The PDK used here is IHP SG13G2 with a modified .lib file: the timing, capacitance and power values were changed, while the .lef, .gds and wire RC files are unchanged. All results below are for the modified .lib, and differ from what the original PDK gives.

[config.mk]
export PLATFORM = ihp-sg13g2
export DESIGN_NAME = modaccum_ctrl21
export DESIGN_NICKNAME = d
export VERILOG_FILES = /design/src/rtl/tpu_modaccum_pkg.sv /design/src/rtl/modaccum_ctrl21.sv
export SDC_FILE = /design/constraint.sdc
export NUM_CORES = 1
export LEC_CHECK = 0
export BUFFER_PORTS_ARGS = -buffer_cell sg13g2_buf_2
export CORE_MARGIN = 20
export CORE_UTILIZATION = 41
export CTS_CLUSTER_SIZE = 5
export DETAILED_ROUTE_END_ITERATION = 8
export LIB_FILES = /design/modified/sg13g2_stdcell_typ_1p20V_25C.lib
export PLACE_DENSITY = 0.84
export RECOVER_POWER = 25
export SLEW_MARGIN = 15
export SYNTH_ARGS = -nofsm -noshare
export SYNTH_HDL_FRONTEND = slang
export SYNTH_SLANG_ARGS = --single-unit
[constraint.sdc]
create_clock -name clk -period 1.06 [get_ports clk]
set_input_delay 0.212 -clock clk [delete_from_list [all_inputs] [get_ports clk]]
set_output_delay 0.212 -clock clk [all_outputs]
set_load 0.02 [all_outputs]
[src/rtl/tpu_modaccum_pkg.sv]
// rtl/tpu_modaccum_pkg.sv - shared types, widths and correction-LUT helper for the modular accumulator feeder
package tpu_modaccum_pkg;

  // Sequencer states: accumulate, two truncate/correct flush pairs, then hold result.
  typedef enum logic [2:0] {
    IDLE,
    ACCUM,
    FL_T1,
    FL_C1,
    FL_T2,
    FL_C2,
    DONE
  } state_t;

  localparam int ACC_W = 21;
  localparam int LOW_W = 18;

  // (k * 2^18) mod m: weight of the truncated high bits folded back as a residue.
  // Only ever evaluated with constant arguments, so it elaborates to a constant table.
  function automatic logic [LOW_W-1:0] trunc_lut(input int k, input int m);
    int r;
    r = (k << LOW_W) % m;
    return LOW_W'(r);
  endfunction

endpackage

[src/rtl/modaccum_ctrl21.sv]
// rtl/modaccum_ctrl21.sv - sequencer/feeder for the 21-bit modular accumulator
//
// Ports:
//   clk, reset_n                     clock, asynchronous active-low reset
//   prod_in/prod_valid/prod_last     18-bit residue product stream (input)
//   prod_ready                       product accepted when valid && ready
//   acc_mod_result, acc_trunc_adr    accumulator state / truncated high bits
//   acc_in_a, acc_trunc_ena          accumulator addend and truncate strobe
//   acc_load_ena                     clears the accumulator on the next edge
//   res_data/res_valid/res_ready     final congruent sum (output stream)
//   busy                             sequencer not idle
module modaccum_ctrl21
  import tpu_modaccum_pkg::*;
#(
  parameter int MOD_M        = 262139,
  parameter int TRUNC_PERIOD = 4
) (
  input  logic        clk,
  input  logic        reset_n,
  input  logic [17:0] prod_in,
  input  logic        prod_valid,
  input  logic        prod_last,
  output logic        prod_ready,
  input  logic [20:0] acc_mod_result,
  input  logic [2:0]  acc_trunc_adr,
  output logic [19:0] acc_in_a,
  output logic        acc_trunc_ena,
  output logic        acc_load_ena,
  output logic [18:0] res_data,
  output logic        res_valid,
  input  logic        res_ready,
  output logic        busy
);

  // More than 5 accumulate cycles between truncations could overflow 21 bits.
  if (TRUNC_PERIOD < 1 || TRUNC_PERIOD > 5) begin : g_bad_period
    $error("modaccum_ctrl21: TRUNC_PERIOD must be in 1..5");
  end

  localparam logic [2:0] CNT_LAST = 3'(TRUNC_PERIOD - 1);

  state_t           state, state_nxt;
  logic [2:0]       cnt, cnt_nxt;
  logic [LOW_W-1:0] corr_q;
  logic [LOW_W-1:0] lut [8];
  logic             accepted;
  logic             unused_hi;

  for (genvar g = 0; g < 8; g++) begin : g_lut
    assign lut[g] = trunc_lut(g, MOD_M);
  end

  // Only ACCUM raises prod_ready, so acceptance is decoded from state directly.
  assign accepted = prod_valid && (state == ACCUM);

  // trunc_adr is 0 whenever no truncation happened, so corr_q is 0 then and the
  // correction lands exactly one cycle after its truncate pulse.
  assign acc_in_a = {2'b00, (accepted ? prod_in : 18'd0)} + {2'b00, corr_q};

  // Upper two bits are 0 by bound after the double flush.
  assign res_data  = acc_mod_result[18:0];
  assign unused_hi = ^acc_mod_result[20:19];
  assign busy      = (state != IDLE);

  always_ff @(posedge clk or negedge reset_n) begin
    if (!reset_n) begin
      state  <= IDLE;
      cnt    <= 3'd0;
      corr_q <= '0;
    end else begin
      state  <= state_nxt;
      cnt    <= cnt_nxt;
      corr_q <= lut[acc_trunc_adr];
    end
  end

  always_comb begin
    state_nxt     = state;
    cnt_nxt       = cnt;
    prod_ready    = 1'b0;
    acc_trunc_ena = 1'b0;
    acc_load_ena  = 1'b0;
    res_valid     = 1'b0;
    case (state)
      IDLE: begin
        // The accumulator has no reset; holding load keeps it at 0.
        acc_load_ena = 1'b1;
        cnt_nxt      = 3'd0;
        if (prod_valid) state_nxt = ACCUM;
      end
      ACCUM: begin
        prod_ready    = 1'b1;
        acc_trunc_ena = (cnt == CNT_LAST);
        cnt_nxt       = (cnt == CNT_LAST) ? 3'd0 : cnt + 3'd1;
        if (prod_valid && prod_last) begin
          state_nxt = FL_T1;
          cnt_nxt   = 3'd0;
        end
      end
      FL_T1: begin
        acc_trunc_ena = 1'b1;
        state_nxt     = FL_C1;
      end
      FL_C1: state_nxt = FL_T2;
      FL_T2: begin
        acc_trunc_ena = 1'b1;
        state_nxt     = FL_C2;
      end
      FL_C2: state_nxt = DONE;
      DONE: begin
        res_valid    = 1'b1;
        // Clearing overlaps the handshake so back-to-back sums lose one cycle only.
        acc_load_ena = res_ready;
        if (res_ready) begin
          state_nxt = ACCUM;
          cnt_nxt   = 3'd0;
        end
      end
      default: state_nxt = IDLE;
    endcase
  end

endmodule

[ihp-sg13g2_excerpts/config.mk]
# Some lines of ihp-sg13g2/config.mk
# A value set with ?= is a default, which the design's own settings replace.
export DONT_USE_CELLS += \
sg13g2_lgcp_1 \
sg13g2_sighold \
sg13g2_slgcp_1 \
sg13g2_dfrbp_2
export IO_PLACER_V ?= Metal2
export IO_PLACER_H ?= Metal3
export MIN_ROUTING_LAYER    ?= Metal2
export MAX_ROUTING_LAYER    ?= Metal5
[ihp-sg13g2_excerpts/tech.lef]
# Some lines of ihp-sg13g2/lef/sg13g2_tech.lef
LAYER Metal2
  TYPE ROUTING ;
  DIRECTION VERTICAL ;
  PITCH 0.48 ;
  WIDTH 0.20 ;
END Metal2
LAYER Metal3
  TYPE ROUTING ;
  DIRECTION HORIZONTAL ;
  PITCH 0.42 ;
  WIDTH 0.20 ;
END Metal3
LAYER Metal4
  TYPE ROUTING ;
  DIRECTION VERTICAL ;
  PITCH 0.48 ;
  WIDTH 0.20 ;
END Metal4
LAYER Metal5
  TYPE ROUTING ;
  DIRECTION HORIZONTAL ;
  PITCH 0.42 ;
  WIDTH 0.20 ;
END Metal5
# Some lines of ihp-sg13g2/lef/sg13g2_stdcell.lef
SITE CoreSite
  CLASS CORE ;
  SIZE 0.48 BY 3.78 ;
END CoreSite
[ihp-sg13g2_excerpts/setRC.tcl]
# Some lines of ihp-sg13g2/setRC.tcl
# kohm/um and pF/um, for estimates until the routed wires are extracted.
set_layer_rc -layer Metal2 -resistance 2.53519E-03 -capacitance 1.69121E-04
set_layer_rc -layer Metal3 -resistance 1.54329E-03 -capacitance 1.82832E-04
set_layer_rc -layer Metal4 -resistance 6.31424E-04 -capacitance 1.66454E-04
set_layer_rc -layer Metal5 -resistance 6.84051E-04 -capacitance 8.57431E-05
set_wire_rc -signal -resistance 2.07259E-03 -capacitance 1.73072E-04
set_wire_rc -clock -resistance 2.48603E-03 -capacitance 1.44812E-04
[ihp-sg13g2_excerpts/modified/cells.lib]
/* Modified .lib (not the original IHP SG13G2 values) */
/* An excerpt, not the whole library; the values are the modified ones that the flow read. It holds,
   for a selection of cell families, the type with the most total area after synthesis. Some cells
   of the worst setup path after synthesis are included. Delay tables are given for some arcs of
   that path, cut to the rows and columns near its slews and loads. Of an arc's conditions, only
   those that set its delay on the path are kept. Further tables are examples, with their first few
   index points only. Everything else is left out. */
/* /design/modified/sg13g2_stdcell_typ_1p20V_25C.lib (modified) */
library (sg13g2_stdcell_typ_1p20V_25C) {
  delay_model : table_lookup;
  capacitive_load_unit (1,pf);
  leakage_power_unit : "1pW";
  time_unit : "1ns";
  voltage_unit : "1V";
  nom_voltage : 1.2;
  power_lut_template (POWER_7x7ds1) {
    variable_1 : input_transition_time;
    variable_2 : total_output_net_capacitance;
  }
  lu_table_template (TIMING_DELAY_7x7ds1) {
    variable_1 : input_net_transition;
    variable_2 : total_output_net_capacitance;
  }
  power_lut_template (passive_POWER_7x1ds1) {
    variable_1 : input_transition_time;
  }
  cell (sg13g2_a21o_1) {
    area : 12.7008;
    cell_leakage_power : 318.175;
    pin (X) {
      direction : "output";
      function : "((A1*A2)+B1)";
      timing () {
        related_pin : "A1";
        timing_sense : positive_unate;
        timing_type : combinational;
        cell_rise (TIMING_DELAY_7x7ds1) {
          index_1 ("0.0186, 0.0966, 0.174");
          index_2 ("0.001, 0.0234");
          values ( \
            "0.0573458, 0.107537", \
            "0.0828165, 0.133096", \
            "0.100868, 0.151944" \
          );
        }
      }
    }
    pin (A1) {
      direction : "input";
      capacitance : 0.00266323;
    }
    pin (A2) {
      direction : "input";
      capacitance : 0.00275119;
    }
    pin (B1) {
      direction : "input";
      capacitance : 0.002579;
    }
  }
  cell (sg13g2_and2_1) {
    area : 9.072;
    cell_leakage_power : 176.141;
    pin (X) {
      direction : "output";
      function : "(A*B)";
    }
    pin (A) {
      direction : "input";
      capacitance : 0.00205947;
    }
    pin (B) {
      direction : "input";
      capacitance : 0.00205426;
    }
  }
  cell (sg13g2_and4_1) {
    area : 14.5152;
    pin (X) {
      direction : "output";
      function : "(A*B*C*D)";
      timing () {
        related_pin : "D";
        timing_sense : positive_unate;
        timing_type : combinational;
        cell_rise (TIMING_DELAY_7x7ds1) {
          index_1 ("0.0186, 0.0966");
          index_2 ("0.001, 0.0234, 0.039");
          values ( \
            "0.0684378, 0.109032, 0.131341", \
            "0.0821333, 0.122916, 0.145162" \
          );
        }
      }
    }
    pin (A) {
      direction : "input";
      capacitance : 0.00191951;
    }
    pin (B) {
      direction : "input";
      capacitance : 0.00202159;
    }
    pin (C) {
      direction : "input";
      capacitance : 0.00201786;
    }
    pin (D) {
      direction : "input";
      capacitance : 0.00202431;
    }
  }
  cell (sg13g2_buf_1) {
    area : 7.2576;
    cell_leakage_power : 172.095;
    pin (X) {
      direction : "output";
      function : "A";
      timing () {
        related_pin : "A";
        timing_sense : positive_unate;
        timing_type : combinational;
        cell_rise (TIMING_DELAY_7x7ds1) {
          index_1 ("0.0186, 0.0966");
          index_2 ("0.001, 0.0234, 0.039");
          values ( \
            "0.0293235, 0.0680358, 0.0937457", \
            "0.0489548, 0.0880445, 0.113796" \
          );
        }
      }
      internal_power () {
        related_pin : "A";
        rise_power (POWER_7x7ds1) {
          index_1 ("0.0186, 0.0966, 0.174");
          index_2 ("0.001, 0.0234, 0.039");
          values ( \
            "0.00422867, 0.00453207, 0.00452428", \
            "0.00402786, 0.00427654, 0.00433337", \
            "0.00405597, 0.0042384, 0.00424478" \
          );
        }
      }
    }
    pin (A) {
      direction : "input";
      capacitance : 0.00248973;
    }
  }
  cell (sg13g2_dfrbpq_1) {
    area : 48.9888;
    cell_leakage_power : 592.199;
    pin (Q) {
      direction : "output";
      function : "IQ";
      timing () {
        related_pin : "CLK";
        timing_sense : non_unate;
        timing_type : rising_edge;
        cell_rise (TIMING_DELAY_7x7ds1) {
          index_1 ("0.0186, 0.0966, 0.174");
          index_2 ("0.001, 0.0234, 0.039");
          values ( \
            "0.0797191, 0.112994, 0.135085", \
            "0.0988803, 0.132448, 0.154598", \
            "0.111972, 0.145478, 0.167622" \
          );
        }
      }
    }
    pin (CLK) {
      direction : "input";
      capacitance : 0.00224344;
      internal_power () {
        rise_power (passive_POWER_7x1ds1) {
          index_1 ("0.0186, 0.0966");
          values ( \
            "0.00784323, 0.00756895" \
          );
        }
      }
    }
    pin (D) {
      direction : "input";
      capacitance : 0.00114989;
    }
    pin (RESET_B) {
      direction : "input";
      capacitance : 0.00412019;
    }
    ff (IQ,IQN) {
      clear : "RESET_B'";
      clocked_on : "CLK";
      next_state : "D";
    }
  }
  cell (sg13g2_inv_1) {
    area : 5.4432;
    cell_leakage_power : 95.7649;
    pin (Y) {
      direction : "output";
      function : "!(A)";
      timing () {
        related_pin : "A";
        timing_sense : negative_unate;
        timing_type : combinational;
        cell_rise (TIMING_DELAY_7x7ds1) {
          index_1 ("0.0186, 0.0966, 0.174");
          index_2 ("0.001, 0.0234, 0.039");
          values ( \
            "0.0162461, 0.0670686, 0.101228", \
            "0.0314684, 0.100629, 0.13615", \
            "0.0390728, 0.127214, 0.166877" \
          );
        }
      }
    }
    pin (A) {
      direction : "input";
      capacitance : 0.00301082;
    }
  }
  cell (sg13g2_mux2_1) {
    area : 18.144;
    cell_leakage_power : 298.07;
    pin (X) {
      direction : "output";
      function : "(!S*A0)+(S*A1)";
      timing () {
        related_pin : "A0";
        timing_sense : positive_unate;
        timing_type : combinational;
        cell_rise (TIMING_DELAY_7x7ds1) {
          index_1 ("0.0186, 0.0966");
          index_2 ("0.001, 0.0234");
          values ( \
            "0.0474351, 0.0898365", \
            "0.068758, 0.111359" \
          );
        }
      }
    }
    pin (A0) {
      direction : "input";
      capacitance : 0.00294738;
    }
    pin (A1) {
      direction : "input";
      capacitance : 0.00305769;
    }
    pin (S) {
      direction : "input";
      capacitance : 0.00535333;
    }
  }
  cell (sg13g2_nand2_1) {
    area : 7.2576;
    cell_leakage_power : 119.431;
    pin (Y) {
      direction : "output";
      function : "!(A*B)";
    }
    pin (A) {
      direction : "input";
      capacitance : 0.00227988;
    }
    pin (B) {
      direction : "input";
      capacitance : 0.00235271;
    }
  }
  cell (sg13g2_nand4_1) {
    area : 10.8864;
    pin (Y) {
      direction : "output";
      function : "!(A*B*C*D)";
      timing () {
        related_pin : "D";
        timing_sense : negative_unate;
        timing_type : combinational;
        cell_fall (TIMING_DELAY_7x7ds1) {
          index_1 ("0.0186, 0.0966, 0.174");
          index_2 ("0.001, 0.0234, 0.039");
          values ( \
            "0.0696833, 0.219148, 0.322089", \
            "0.091387, 0.243587, 0.346832", \
            "0.10626, 0.263286, 0.366983" \
          );
        }
      }
    }
    pin (A) {
      direction : "input";
      capacitance : 0.00226811;
    }
    pin (B) {
      direction : "input";
      capacitance : 0.00237817;
    }
    pin (C) {
      direction : "input";
      capacitance : 0.00239297;
    }
    pin (D) {
      direction : "input";
      capacitance : 0.00236948;
    }
  }
  cell (sg13g2_nor2_1) {
    area : 7.2576;
    cell_leakage_power : 86.2404;
    pin (Y) {
      direction : "output";
      function : "!(A+B)";
      timing () {
        related_pin : "B";
        timing_sense : negative_unate;
        timing_type : combinational;
        cell_rise (TIMING_DELAY_7x7ds1) {
          index_1 ("0.0186, 0.0966");
          index_2 ("0.001, 0.0234");
          values ( \
            "0.0297727, 0.141023", \
            "0.0489874, 0.170678" \
          );
        }
      }
    }
    pin (A) {
      direction : "input";
      capacitance : 0.00343597;
    }
    pin (B) {
      direction : "input";
      capacitance : 0.00329854;
    }
  }
  cell (sg13g2_nor2_2) {
    area : 10.8864;
    pin (Y) {
      direction : "output";
      function : "!(A+B)";
      timing () {
        related_pin : "A";
        timing_sense : negative_unate;
        timing_type : combinational;
        cell_rise (TIMING_DELAY_7x7ds1) {
          index_1 ("0.0966, 0.174");
          index_2 ("0.001, 0.0234");
          values ( \
            "0.0526916, 0.114994", \
            "0.0626559, 0.135013" \
          );
        }
      }
    }
    pin (A) {
      direction : "input";
      capacitance : 0.00655775;
    }
    pin (B) {
      direction : "input";
      capacitance : 0.00633288;
    }
  }
  cell (sg13g2_o21ai_1) {
    area : 9.072;
    cell_leakage_power : 131.706;
    pin (Y) {
      direction : "output";
      function : "!((A1+A2)*B1)";
      timing () {
        related_pin : "A1";
        timing_sense : negative_unate;
        timing_type : combinational;
        cell_rise (TIMING_DELAY_7x7ds1) {
          index_1 ("0.0186, 0.0966");
          index_2 ("0.001, 0.0234, 0.039");
          values ( \
            "0.0387681, 0.129704, 0.191971", \
            "0.055302, 0.148499, 0.21093" \
          );
        }
      }
    }
    pin (A1) {
      direction : "input";
      capacitance : 0.00259609;
    }
    pin (A2) {
      direction : "input";
      capacitance : 0.00257226;
    }
    pin (B1) {
      direction : "input";
      capacitance : 0.00247142;
    }
  }
  cell (sg13g2_or4_1) {
    area : 14.5152;
    cell_leakage_power : 116.662;
    pin (X) {
      direction : "output";
      function : "(A+B+C+D)";
      timing () {
        related_pin : "A";
        timing_sense : positive_unate;
        timing_type : combinational;
        cell_rise (TIMING_DELAY_7x7ds1) {
          index_1 ("0.0186, 0.0966");
          index_2 ("0.001, 0.0234");
          values ( \
            "0.049987, 0.101521", \
            "0.0818662, 0.133287" \
          );
        }
      }
    }
    pin (A) {
      direction : "input";
      capacitance : 0.00274312;
    }
    pin (B) {
      direction : "input";
      capacitance : 0.00264698;
    }
    pin (C) {
      direction : "input";
      capacitance : 0.00261225;
    }
    pin (D) {
      direction : "input";
      capacitance : 0.00252523;
    }
  }
  cell (sg13g2_tielo) {
    area : 7.2576;
    cell_leakage_power : 53.7986;
    pin (L_LO) {
      direction : "output";
      function : "0";
    }
  }
  cell (sg13g2_xnor2_1) {
    area : 14.5152;
    cell_leakage_power : 290.203;
    pin (Y) {
      direction : "output";
      function : "!(A^B)";
      timing () {
        related_pin : "B";
        timing_sense : positive_unate;
        timing_type : combinational;
        when : "A";
        cell_fall (TIMING_DELAY_7x7ds1) {
          index_1 ("0.0186, 0.0966, 0.174");
          index_2 ("0.001, 0.0234, 0.039");
          values ( \
            "0.0647459, 0.146871, 0.204131", \
            "0.0935622, 0.177859, 0.235317", \
            "0.112273, 0.197611, 0.255049" \
          );
        }
      }
      internal_power () {
        related_pin : "B";
        rise_power (POWER_7x7ds1) {
          index_1 ("0.0186, 0.0966, 0.174");
          index_2 ("0.001, 0.0234, 0.039");
          values ( \
            "0.00707965, 0.00705022, 0.00688961", \
            "0.00677955, 0.00691986, 0.00688576", \
            "0.00678451, 0.00693226, 0.00688332" \
          );
        }
      }
    }
    pin (A) {
      direction : "input";
      capacitance : 0.00618397;
    }
    pin (B) {
      direction : "input";
      capacitance : 0.00559714;
    }
  }
}
The following results are with the modified .lib, not the original.
# After elaboration in Yosys (flattened, before gate mapping)
# Memories as Yosys holds them, arrays and structs flattened. A register that Yosys moved wholly into a read port is not among the register bits.
# Cells that the tools add are included.
# word_totals
register_bits,6
mem_bits_ro,144
output_inout_bits,44
word_cells,38
mem_count,1
# classes
add_sub_neg,2
eq_ne,10
muxes,13
n_bitwise,1
reduce_logical,9
# mem_list
name,words,word_bits,read_ports,rd_ports_with_merged_regs,write_ports,line_no,source
(no name shown),8,18,1,1,0,modaccum_ctrl21.sv:73,corr_q <= lut[acc_trunc_adr];
# op_table
op,n
case mux 3 bit (7 select lines),1
adder 18 x 18 -> 19 bit,1
two-way mux 18 bit,1
two-way mux 3 bit,6
"== test 3 x 2 -> 1 bit, second input constant",3
"== test 3 bit, second input constant",3
case mux 3 bit (3 select lines),1
nonzero test 3 bit,2
"inequality test 2 bit, second input constant",2
inverter 3 -> 4 bit,1
case mux 1 bit (2 select lines),2
"adder 3 x 1 -> 3 bit, second input constant",1
"== test 3 x 1 -> 1 bit, second input constant",1
zero test 3 bit,1
AND reduction 3 bit,1
logical AND 1 bit,2
two-way mux 1 bit,2
"inequality test 2 x 1 -> 1 bit, second input constant",1
AND reduction 2 bit,1
OR reduction 2 bit,1
zero test 1 bit,1

# Depth between registers and ports, before layout
# logic_depth
ltp_word,4
depth_mapped,8
ltp_nobuf,6

# Worst setup path after synthesis
# No wires, ideal clock.
# synth_path
path_type,input to output
startpoint,input port prod_in[6]
endpoint,output port acc_in_a[13]
t_arrival_ns,0.923
required_time_ns,0.848
setup_slack_ns,-0.075
path_stages,6
path_buffers,0
cell_sequence,and4_1 nand4_1 nor2_2 nand4_1 xnor2_1 nor2_1
# synth_via
elab_chain_len,2
# synth_rtl
item,line_no,source
start: declaration,modaccum_ctrl21.sv:20,"input logic [17:0] prod_in,"
two-way mux 18 bit,modaccum_ctrl21.sv:58,"assign acc_in_a = {2'b00, (accepted ? prod_in : 18'd0)} + {2'b00, corr_q};"
adder 18 x 18 -> 19 bit,modaccum_ctrl21.sv:58,
end: declaration,modaccum_ctrl21.sv:26,"output logic [19:0] acc_in_a,"
# Every way passes these cells.

# Worst setup path after layout
# layout_path
startpoint,input port prod_valid
endpoint,output port acc_in_a[14]
# layout_via
elab_chain_len,3
# layout_rtl
item,line_no,source
start: declaration,modaccum_ctrl21.sv:21,"input logic prod_valid,"
logical AND 1 bit,modaccum_ctrl21.sv:54,assign accepted = prod_valid && (state == ACCUM);
two-way mux 18 bit,modaccum_ctrl21.sv:58,
adder 18 x 18 -> 19 bit,modaccum_ctrl21.sv:58,
# Every way passes these cells.

# The excerpt's cells in the synthesized netlist
# synth_cells_by_type
cell_type,n,area_um2
dfrbpq_1,12,587.9
xnor2_1,15,217.7
buf_1,25,181.4
nand2_1,21,152.4
nor2_1,18,130.6
a21o_1,8,101.6
o21ai_1,11,99.8
nand4_1,9,98.0
inv_1,12,65.3
and2_1,6,54.4
and4_1,3,43.5
or4_1,3,43.5
nor2_2,2,21.8
mux2_1,1,18.1
tielo,1,7.3
other types (14),46,506.1
all cells,193,2329.6

# Worst setup path after synthesis, arc by arc
# No wires, ideal clock.
# synth_launch
path_type,input to output
input_arrival_ns,0.2120
# synth_path_arcs
cell_type,arc,edges,input_slew_ns,output_load_pF,arc_delay_ns
and4_1,D -> X,rise -> rise,0.0000,0.0046,0.0716
nand4_1,D -> Y,rise -> fall,0.0219,0.0097,0.1287
nor2_2,A -> Y,fall -> rise,0.1197,0.0099,0.0816
nand4_1,D -> Y,rise -> fall,0.0570,0.0153,0.1766
xnor2_1,B -> Y,fall -> fall,0.1685,0.0032,0.1194
nor2_1,B -> Y,fall -> rise,0.0427,0.0200,0.1328
# synth_path_end
t_arrival_ns,0.9227
required_time_ns,0.8480
setup_slack_ns,-0.0747

The following results are with the modified .lib, not the original.
==> metrics.txt <==
status=finished, violations left; failing checks=setup timing; pin count of the biggest net entering global routing=9; DR vias=1377; nets@finish=302; Cell Pwr Density=546 nW/um^2; Worst Path Required=0.85 ns; commonest non-fill, non-tap cells in the layout=48 x buf_2, 29 x buf_1, 18 x nand2_1, 15 x nor2_1, 15 x xnor2_1; tap cells=0; CTS tree=built; Final Util=0.563; post-route total power=0.00165 W; top cells by area, synth=dfrbpq_1 25%, xnor2_1 9.3%, buf_1 7.8%, nand2_1 6.5%, nor2_1 5.6%; Post-CTS Hold Fix Bufs=0; Syn Nets=240; Rows=19; Clock Latency Late Sink=0.10 ns; routed wire length=5250 um; top cell type's share of synthesized area=0.252; Hold Path Depth=1; sequential element share of the synthesized area=0.252; Synth area leader=dfrbpq_1; slew margin rel.=0.914; nature of the critical path startpoint=input port; Placement Setup Slack=-0.0396 ns; final hold violation count=0; Hold Crit Class=flip-flop to flip-flop; leakage power=173 nW; Max Cap Viol=0; Filler cells=315; Reg2Reg Depth=9; crit path kind=input port to output pin; Ys Warns=1; total track usage=0.0527; initial core utilization=0.433; grt ovf=0; vias in the first global route=1341; vias per cell=5.44; dpl hpwl=4340 um; final antenna-violating net count=0; Final setup violation count=5; period utilisation layout=1.03; RSZ-0062 raised after global routing=yes; Synth Instances=193; 1st-iter DRT viols=28; Root Buffer=buf_4; routed wire length per instance=20.8 um; Die ar.=13300 um^2; Critical Path Sink Type=output pin; final slew viol count=0; Worst EP arrival=0.88 ns; Sinks on Clock Net=12; Worst-path clk slew=0.02 ns; global-route wire length before repair=8270 um; register area=590 um^2; share of cells above drive strength 1=0.300; PnR worst setup slack=-0.0312 ns; Post-Route Skew=0.00344 ns; Setup TNS=-0.106 ns; register bit total from synthesis=12; worst-path fanout max=3; DRC viols=0; maximum clock insertion buffer count=2; Max Freq=916 MHz; Worst Tran Pin Value=0.215 ns; IO Count=91; Syn Std Cell Area=2330 um^2; Inst Count DP=241; most common cell after layout, fill and taps aside=buf_2; P&R area growth vs syn=30.0%; Cell variety after synth=29; drt first pass iters=4; CTS HTree Levels=1; Port Buf Inserts=49; Num CTS Buffers=3; Max VDD drop=10.7 mV; area of the multi-input gates=1520 um^2; GP Congestion=0.541; final std cells w/o fill=253; max-fanout violation count=0; die boundary height=115 um; Post-Syn Area per Cell=12.1 um^2; antenna diode count=0; initial antenna violation count=0; Die X-Extent=115 um; fin crit period=1.09 ns; core area=5380 um^2
==> path summary, 6_finish.rpt <==
check / from / end / slack (ns)
min reg2reg: cnt[1] / cnt[1] / 0.15
min in group asynchronous: reset_n / cnt[0] / 0.25
max: prod_valid / acc_in_a[14] / -0.03
max reg2reg: state[2] / cnt[1] / 0.37
min: cnt[1] / cnt[1] / 0.15
max in group asynchronous: reset_n / corr_q[1] / 0.69
==> power by group <==
part | internal, W | total, W | switching (W)
registers | 0.000533 | 0.000598 | 0.0000645
clock network | 0.0000768 | 0.000154 | 0.0000766
logic | 0.000333 | 0.000902 | 0.000569
total | 0.000943 | 0.00165 | 0.000710
==> final cells by class <==
class,instances,area share
tie,1,0.00240
timing repair buffer,83,0.264
clock buffer,3,0.0144
sequential,12,0.195
multi-input combinational,142,0.503
inverter,12,0.0216
==> through the flow <==
step / hold slack, ns / area [um^2]
3_5_place_dp: 0.151 / 2740
3_3_place_gp: 0.144 / 2740
4_1_cts: 0.154 / 2860
2_1_floorplan: 0.135 / 2340
6_report: 0.150 / 3030
5_1_grt: 0.166 / 3030
==> worst max-delay path, cell delays in order <==
cell and delay [ns]:
buf_8 0.03, and4_1 0.07, nand4_1 0.07, buf_2 0.06, nor2_2 0.05, nand4_1 0.08, buf_2 0.06, buf_2 0.05
or3_1 0.11, a21oi_2 0.04, buf_2 0.06
==> repair_timing <==
action	4_1_cts	5_1_grt
gates resized for setup	6	23
pin swaps	11	16
hold endpoints to repair	0	0
setup buffers	4	6
setup endpoints to repair	11	20
==> cell families after synthesis <==
group / synth area share
DFF: 0.252
xor gates and xnor gates: 0.106
and+or+nand+nor: 0.348
muxes: 0.00779
other: 0.00312
AOI/OAI and AO/OA: 0.157
buffers and inverters: 0.125
==> layer usage <==
metal   wire (um)  share of wire  vias up  GRT usage
Metal5          0              0        -          0
Metal4        133          0.025        0    0.00106
Metal3       2190           0.42       26     0.0774
Metal2       2930           0.56      583      0.140
Metal1          -              -      768          -
==> flip-flops by register name, summed over array words and instances, names as in the netlist <==
register	count
state	3
cnt	3
corr_q	6
==> synth_stat cells (all sizes together) <==
library cell and number:
a22oi 2, o21ai 11, nand4 9, or4 3, nor4 2, nand3 5, nand2 21, and2 6
xnor2 15, or2 2, mux2 1, a21oi 12, tielo 1, dfrbpq 12, xor2 2, nor3 5
nor2 20, and4 3, a21o 8, buf 26, nand2b 6, a221oi 2, nor2b 2, inv 12
and3 3, or3 2
Power figures use the tool's default switching activity.
